--- src/rtl/fft_page_writeback_if.sv ---
// Beat input and memory write port of fft_page_writeback.
// slave is the block's view; master is the surrounding logic's view.
interface fft_page_writeback_if #(
  parameter int unsigned ADDR_W = 6
);
  logic              i_valid;
  logic              o_ready;
  logic [127:0]      i_write_val1;
  logic [127:0]      i_write_val2;
  logic              o_mem_we;
  logic [ADDR_W-1:0] o_mem_addr;
  logic [127:0]      o_mem_wdata;
  logic              i_mem_stall;
  logic              o_frame_done;
  logic              o_busy;

  modport slave (
    input  i_valid, i_write_val1, i_write_val2, i_mem_stall,
    output o_ready, o_mem_we, o_mem_addr, o_mem_wdata, o_frame_done, o_busy
  );

  modport master (
    output i_valid, i_write_val1, i_write_val2, i_mem_stall,
    input  o_ready, o_mem_we, o_mem_addr, o_mem_wdata, o_frame_done, o_busy
  );
endinterface

--- src/rtl/fft_page_writeback.sv ---
// Buffers FFT page result beats and serialises each as a top then bottom 128-bit memory write.
// Define PAGE_WB_BITREV_EN to write beats in bit-reversed (natural DIF output) order.
module fft_page_writeback #(
  parameter int unsigned DEPTH  = 4,
  parameter int unsigned ADDR_W = 6
) (
  input logic                clock,
  input logic                reset_n,
  fft_page_writeback_if.slave bus
);
  localparam int unsigned PTR_W = $clog2(DEPTH);
  localparam int unsigned CNT_W = $clog2(DEPTH + 1);
  localparam int unsigned IDX_W = ADDR_W - 1;

  typedef enum logic [1:0] {StIdle, StWrTop, StWrBot} state_e;

  logic [127:0]     top_mem [DEPTH];
  logic [127:0]     bot_mem [DEPTH];
  logic [IDX_W-1:0] idx_mem [DEPTH];
  logic [DEPTH-1:0] last_mem;

  state_e            state_q;
  logic [PTR_W-1:0]  wr_ptr_q, rd_ptr_q;
  logic [CNT_W-1:0]  count_q, count_d;
  logic [IDX_W-1:0]  k_q, in_idx;
  logic              ready_q, we_q, frame_done_q;
  logic [ADDR_W-1:0] addr_q;
  logic [127:0]      wdata_q;

  logic             accept, pop, nxt_from_mem, nxt_avail;
  logic [PTR_W-1:0] nxt_ptr;
  logic [IDX_W-1:0] nxt_idx;
  logic [127:0]     nxt_top;

  assign accept  = bus.i_valid && ready_q;
  assign pop     = (state_q == StWrBot) && !bus.i_mem_stall;
  assign count_d = count_q + CNT_W'(accept) - CNT_W'(pop);

`ifdef PAGE_WB_BITREV_EN
  always_comb begin
    in_idx = '0;
    for (int i = 0; i < int'(IDX_W); i++) begin
      in_idx[i] = k_q[IDX_W-1-i];
    end
  end
`else
  assign in_idx = k_q;
`endif

  // Entry that becomes the head once the current write finishes; an empty FIFO
  // bypasses the incoming beat so its top write starts on the very next cycle.
  always_comb begin
    if (state_q == StWrBot) begin
      nxt_from_mem = count_q > CNT_W'(1);
      nxt_ptr      = rd_ptr_q + PTR_W'(1);
    end else begin
      nxt_from_mem = count_q != '0;
      nxt_ptr      = rd_ptr_q;
    end
    nxt_avail = nxt_from_mem || accept;
    nxt_idx   = nxt_from_mem ? idx_mem[nxt_ptr] : in_idx;
    nxt_top   = nxt_from_mem ? top_mem[nxt_ptr] : bus.i_write_val1;
  end

  always_ff @(posedge clock) begin
    if (accept) begin
      top_mem[wr_ptr_q]  <= bus.i_write_val1;
      bot_mem[wr_ptr_q]  <= bus.i_write_val2;
      idx_mem[wr_ptr_q]  <= in_idx;
      last_mem[wr_ptr_q] <= &k_q;
    end
  end

  always_ff @(posedge clock or negedge reset_n) begin
    if (!reset_n) begin
      state_q      <= StIdle;
      wr_ptr_q     <= '0;
      rd_ptr_q     <= '0;
      count_q      <= '0;
      k_q          <= '0;
      ready_q      <= 1'b0;
      we_q         <= 1'b0;
      addr_q       <= '0;
      wdata_q      <= '0;
      frame_done_q <= 1'b0;
    end else begin
      ready_q      <= count_d != CNT_W'(DEPTH);
      count_q      <= count_d;
      frame_done_q <= 1'b0;
      if (accept) begin
        wr_ptr_q <= wr_ptr_q + PTR_W'(1);
        k_q      <= k_q + IDX_W'(1);
      end
      unique case (state_q)
        StIdle: begin
          if (nxt_avail) begin
            state_q <= StWrTop;
            we_q    <= 1'b1;
            addr_q  <= {1'b0, nxt_idx};
            wdata_q <= nxt_top;
          end
        end
        StWrTop: begin
          if (!bus.i_mem_stall) begin
            state_q <= StWrBot;
            addr_q  <= {1'b1, idx_mem[rd_ptr_q]};
            wdata_q <= bot_mem[rd_ptr_q];
          end
        end
        StWrBot: begin
          if (!bus.i_mem_stall) begin
            rd_ptr_q     <= rd_ptr_q + PTR_W'(1);
            frame_done_q <= last_mem[rd_ptr_q];
            if (nxt_avail) begin
              state_q <= StWrTop;
              addr_q  <= {1'b0, nxt_idx};
              wdata_q <= nxt_top;
            end else begin
              state_q <= StIdle;
              we_q    <= 1'b0;
              addr_q  <= '0;
              wdata_q <= '0;
            end
          end
        end
        default: state_q <= StIdle;
      endcase
    end
  end

  assign bus.o_ready      = ready_q;
  assign bus.o_mem_we     = we_q;
  assign bus.o_mem_addr   = addr_q;
  assign bus.o_mem_wdata  = wdata_q;
  assign bus.o_frame_done = frame_done_q;
  assign bus.o_busy       = count_q != '0;
endmodule

--- src/flat_wrapper.sv ---
// flat-port wrapper written by rule: the top's interface ports become plain ports
module fft_page_writeback_flat 
#(
  parameter int unsigned DEPTH  = 4,
  parameter int unsigned ADDR_W = 6
)
  (clock, reset_n, bus_i_valid, bus_i_write_val1, bus_i_write_val2, bus_i_mem_stall, bus_o_ready, bus_o_mem_we, bus_o_mem_addr, bus_o_mem_wdata, bus_o_frame_done, bus_o_busy);
  fft_page_writeback_if #(.ADDR_W(ADDR_W)) bus_i ();
  input logic clock;
  input logic reset_n;
  input wire logic [$bits(bus_i.i_valid)-1:0] bus_i_valid;
  input wire logic [$bits(bus_i.i_write_val1)-1:0] bus_i_write_val1;
  input wire logic [$bits(bus_i.i_write_val2)-1:0] bus_i_write_val2;
  input wire logic [$bits(bus_i.i_mem_stall)-1:0] bus_i_mem_stall;
  output wire logic [$bits(bus_i.o_ready)-1:0] bus_o_ready;
  output wire logic [$bits(bus_i.o_mem_we)-1:0] bus_o_mem_we;
  output wire logic [$bits(bus_i.o_mem_addr)-1:0] bus_o_mem_addr;
  output wire logic [$bits(bus_i.o_mem_wdata)-1:0] bus_o_mem_wdata;
  output wire logic [$bits(bus_i.o_frame_done)-1:0] bus_o_frame_done;
  output wire logic [$bits(bus_i.o_busy)-1:0] bus_o_busy;
  assign bus_i.i_valid = bus_i_valid;
  assign bus_i.i_write_val1 = bus_i_write_val1;
  assign bus_i.i_write_val2 = bus_i_write_val2;
  assign bus_i.i_mem_stall = bus_i_mem_stall;
  assign bus_o_ready = bus_i.o_ready;
  assign bus_o_mem_we = bus_i.o_mem_we;
  assign bus_o_mem_addr = bus_i.o_mem_addr;
  assign bus_o_mem_wdata = bus_i.o_mem_wdata;
  assign bus_o_frame_done = bus_i.o_frame_done;
  assign bus_o_busy = bus_i.o_busy;
  fft_page_writeback #(.DEPTH(DEPTH), .ADDR_W(ADDR_W)) u_core (.clock(clock), .reset_n(reset_n), .bus(bus_i));
endmodule
--- config.mk ---
export PLATFORM = asap7
export DESIGN_NAME = fft_page_writeback_flat
export DESIGN_NICKNAME = d
export VERILOG_FILES = /design/src/rtl/fft_page_writeback_if.sv /design/src/rtl/fft_page_writeback.sv /design/src/flat_wrapper.sv
export SDC_FILE = /design/constraint.sdc
export NUM_CORES = 2
export LEC_CHECK = 0
export ABC_AREA = 1
export BUFFER_PORTS_ARGS = -buffer_cell BUFx2_ASAP7_75t_R
export CORE_ASPECT_RATIO = 1.25
export CORE_MARGIN = 1.5
export CORE_UTILIZATION = 55
export CORNER = BC
export CTS_BUF_LIST = BUFx8_ASAP7_75t_R
export DETAILED_ROUTE_END_ITERATION = 10
export HOLD_SLACK_MARGIN = 6.0
export PLACE_DENSITY = 0.72
export SLEW_MARGIN = 20
export SYNTH_ARGS = -nofsm -noshare
export SYNTH_HDL_FRONTEND = slang
export SYNTH_SLANG_ARGS = --single-unit
--- constraint.sdc ---
# times in ps, capacitances in fF
create_clock -name clock -period 360 [get_ports clock]
set_input_delay 36 -clock clock [delete_from_list [all_inputs] [get_ports clock]]
set_output_delay 36 -clock clock [all_outputs]
set_load 1 [all_outputs]
==> summary.md <==
| Metric | Value |
|---|---|
| Worst setup SP type | `flip-flop` |
| Die X | `37.93 µm` |
| Routed wire length | `20.05 mm` |
| Hold path depth | `5` |
| Vias post-DR | `63.06k` |
| First-pass GRT wire length | `30.98 mm` |
| Via density | `7.203` |
| Power per Cell Area | `33430 nW/µm²` |
| Antenna viol nets, final | `0` |
| Setup bufs post-CTS | `0` |
| Final #Nets | `8497` |
| Fraction of registers with async set/reset | `0.1259` |
| Remaining Overflow, GRT | `0` |
| Worst-Skew Late Latency | `82 ps` |
| Dpl hpwl | `12.15 mm` |
| TritonCTS Buffers | `138` |
| Cell count after placement | `7176` |
| Total negative slack | `0 ps` |
| CTS max path bufs | `3` |
| Adder-cell share of the synthesized area | `0.0002433` |
| Most used cell, CP | `OAI21x1` |
| 1st-pass router iterations | `4` |
| Complex-gate fraction of the synthesized area | `0.2795` |
| Final core utilization | `0.6613` |
| Area Growth Syn to Fin | `19.56%` |
| Routed len/inst | `2.291 µm` |
| Min-delay src | `bus_i_write_val1[44]` |
| Distinct cells, synth | `27` |
| Most frequent cells after synthesis | `DFFHQNx1 (1048), NOR2x1 (975), AO21x1 (900)` |
| Hold Vio Cnt, Final | `0` |
| Reg-to-Reg End | `u_core.bus.o_mem_wdata[19]` |
| FMAX | `3204 MHz` |
| Xor-xnor portion of the synthesized cell area | `0.002486` |
| Largest net degree at the start of global routing | `106` |
| Top-area cell type share of the netlist area | `0.3643` |
| Port Buffers | `397` |
| WP data arrival | `378 ps` |
| Reg2reg start | `u_core.state_q[0]` |
| Pwr Total | `33520 µW` |
| Worst rel slew slack | `0.2327` |
| Htree depth | `4` |
| Synth warn | `1` |
| Most used flip-flop cell after synthesis | `DFFHQNx1` |
| Worst hold path type | `input port to flip-flop` |
| Filler Cell Count | `7663` |
| Worst Hold End | `u_core.top_mem[3][44]` |
| Number of buffers and inverters on the critical path | `5` |
| Pleak | `0.5737 µW` |
| Residual DRC | `0` |
| Mean Syn Cell Area | `0.1284 µm²` |
| Share of cells above drive strength 1 | `0.3583` |
| Die area | `1770 µm²` |
| Die Height | `46.66 µm` |
| Clock sinks | `1199` |
| Final Instance Count excl. Fillers | `8754` |
| Slew Viols, Final | `0` |
| Rows | `161` |
| CTS clock-pin slew for the worst setup and hold paths | `12 ps` |
| Max-cap violations | `0` |
| IO Count | `398` |
| Max IR drop VDD | `14.16 mV` |
| Total GRT Usage | `0.1342` |
| Root Buffer | `BUFx8` |
| Sequential fraction of the synthesis area | `0.4326` |
| Yosys reg bits | `1199` |
| Antenna diodes | `0` |
| Vias in the first global route | `58.37k` |
| Simple-gate area share of the yosys netlist | `0.2143` |
| Core footprint | `1516 µm²` |
| Critical Path Slowest Stage Cell | `DFFASRHQNx1` |
| RePlAce Congestion | `0.5541` |
| Final Cycle Share | `0.8670` |
| Unrepaired setup endpoints after global routing | `false` |
| Largest family of logic cells by synthesized area | `compound AO/OA/AOI/OAI gates` |
| Worst path max stage delay | `54 ps` |
| Setup violators final | `0` |
| Flop2flop setup slack | `48 ps` |
| Synth area leaders | `DFFHQNx1 (36%), NOR2x1 (10%), AO21x1 (9.4%)` |
| Starting Density | `0.5532` |
| CP Cell Sequence | `INVx2 > NOR2x1 > OAI21x1 > NOR2x1 > AOI211x1 > BUFx6f > BUFx6f > OAI21x1 > BUFx2 > OAI21x1 > BUFx2` |
| Synth Cell Area | `838.8 µm²` |
| Tmin final | `312.1 ps` |
| Worst R2R Path Depth | `11` |
| Worst Tran Pin Value | `245.5 ps` |
| Status | `finished, final reports clean` |
| Worst path required time | `426 ps` |
| Most common cell in the netlist | `DFFHQNx1` |
| Critical path endpoint category | `flip-flop` |
| Post-Syn Instances | `6535` |
| Final Skew | `5.379 ps` |
| Synth area leader | `DFFHQNx1` |
| WP depth | `11` |
| CTS tree | `built` |
| CP max FO | `27` |
| Worst setup path class | `flip-flop to flip-flop` |
| CP delay by family, top | `buffers and inverters` |
| DR iter-0 viols | `898` |
[metrics by stage]
| stage | setup slack (ps) | area, µm² | hold WS (ps) |
|---|---|---|---|
| detailed placement | 63.39 | 871.3 | 43.62 |
| CTS | 53.63 | 1003 | 6.008 |
| global route | 40.14 | 1003 | 9.901 |
| global placement | 67.23 | 871.3 | 43.80 |
| finish | 47.87 | 1003 | 18.33 |
| floorplan | 115.6 | 845.4 | 19.10 |
[worst max path at each step]
stage / slack (ps) / start / to
3_5_place_dp: 63 / u_core.state_q[0] / u_core.bus.o_mem_wdata[57]
5_1_grt: 40 / u_core.state_q[0] / u_core.bus.o_mem_wdata[19]
6_report: 48 / u_core.state_q[0] / u_core.bus.o_mem_wdata[19]
2_1_floorplan: 116 / u_core.state_q[0] / u_core.bus.o_mem_wdata[13]
3_3_place_gp: 67 / u_core.state_q[0] / u_core.bus.o_mem_wdata[59]
4_1_cts: 54 / u_core.state_q[0] / u_core.bus.o_mem_wdata[21]
[logic make-up after synthesis]
family,Yosys count
fa+ha+maj,1
buf+inv,1000
xor+xnor,13
compound gates,2320
other cells,1
simple gates,2001
flops,1199
[metal layers]
layer  GRT usage  vias to the layer above  wire length (µm)
M1             -                    24446                 -
M2        0.3144                    34332              7358
M3        0.2802                     3849              9869
M4       0.03480                      424              2334
M5       0.02395                        4               486
M6             0                        0                 3
M7             0                        -                 0
[cell usage in the layout (no fill, tap or decap), types with 4 or more instances in the layout]
cell type and instances:
AO21x1 900, BUFx24 4, AOI211x1 4, DFFHQNx1 1048, NOR2x1 974, AOI21x1 224, BUFx2 1719, BUFx6f 75
NOR3x1 63, AND2x2 167, XOR2x2 11, INVx2 12, INVx3 8, INVx1 561, BUFx3 103, DFFASRHQNx1 151
AND3x1 82, NAND2x1 703, OA21x2 698, BUFx8 180, TIEHIx1 151, OAI21x1 493
[worst reg2reg max path: stages, from the launching register on]
cell and delay, ps:
DFFASRHQNx1 54, INVx2 25, NOR2x1 24, OAI21x1 35, NOR2x1 19, AOI211x1 16, BUFx6f 23, BUFx6f 34
OAI21x1 29, BUFx2 17, OAI21x1 9, BUFx2 14
[state kept, by name (all words and copies together), names as in the netlist]
register                 cells
u_core.bot_mem             512
u_core.bus.o_frame_done      1
u_core.bus.o_mem_addr        6
u_core.bus.o_mem_wdata     128
u_core.bus.o_mem_we          1
u_core.bus.o_ready           1
u_core.count_q               3
u_core.idx_mem              20
u_core.in_idx                5
u_core.last_mem              4
u_core.rd_ptr_q              2
u_core.state_q               2
u_core.top_mem             512
u_core.wr_ptr_q              2
[power by group]
group	internal [µW]	switching, µW	leakage, µW
Clock	2300	1850	0.0291
Sequential	9680	1660	0.176
Combinational	8640	9400	0.369
Total	20600	12900	0.574
[final cells by class]
cell class / instances / area, µm² / area share
multi-input cells: 4335 / 417.0 / 0.4158
flip-flops and latches: 1199 / 362.8 / 0.3618
repair buffers: 1902 / 147.1 / 0.1467
clock buffers: 180 / 31.49 / 0.03140
inverters: 509 / 22.41 / 0.02235
well taps: 403 / 11.75 / 0.01172
tie cells: 151 / 6.605 / 0.006586
clock inverters: 75 / 3.674 / 0.003664
[timing repair]
action	4_1_cts	5_1_grt
hold endpoints to repair	1223	0
hold buffers	1323	0
resized for setup	0	0
Power figures use the tool's default switching activity.
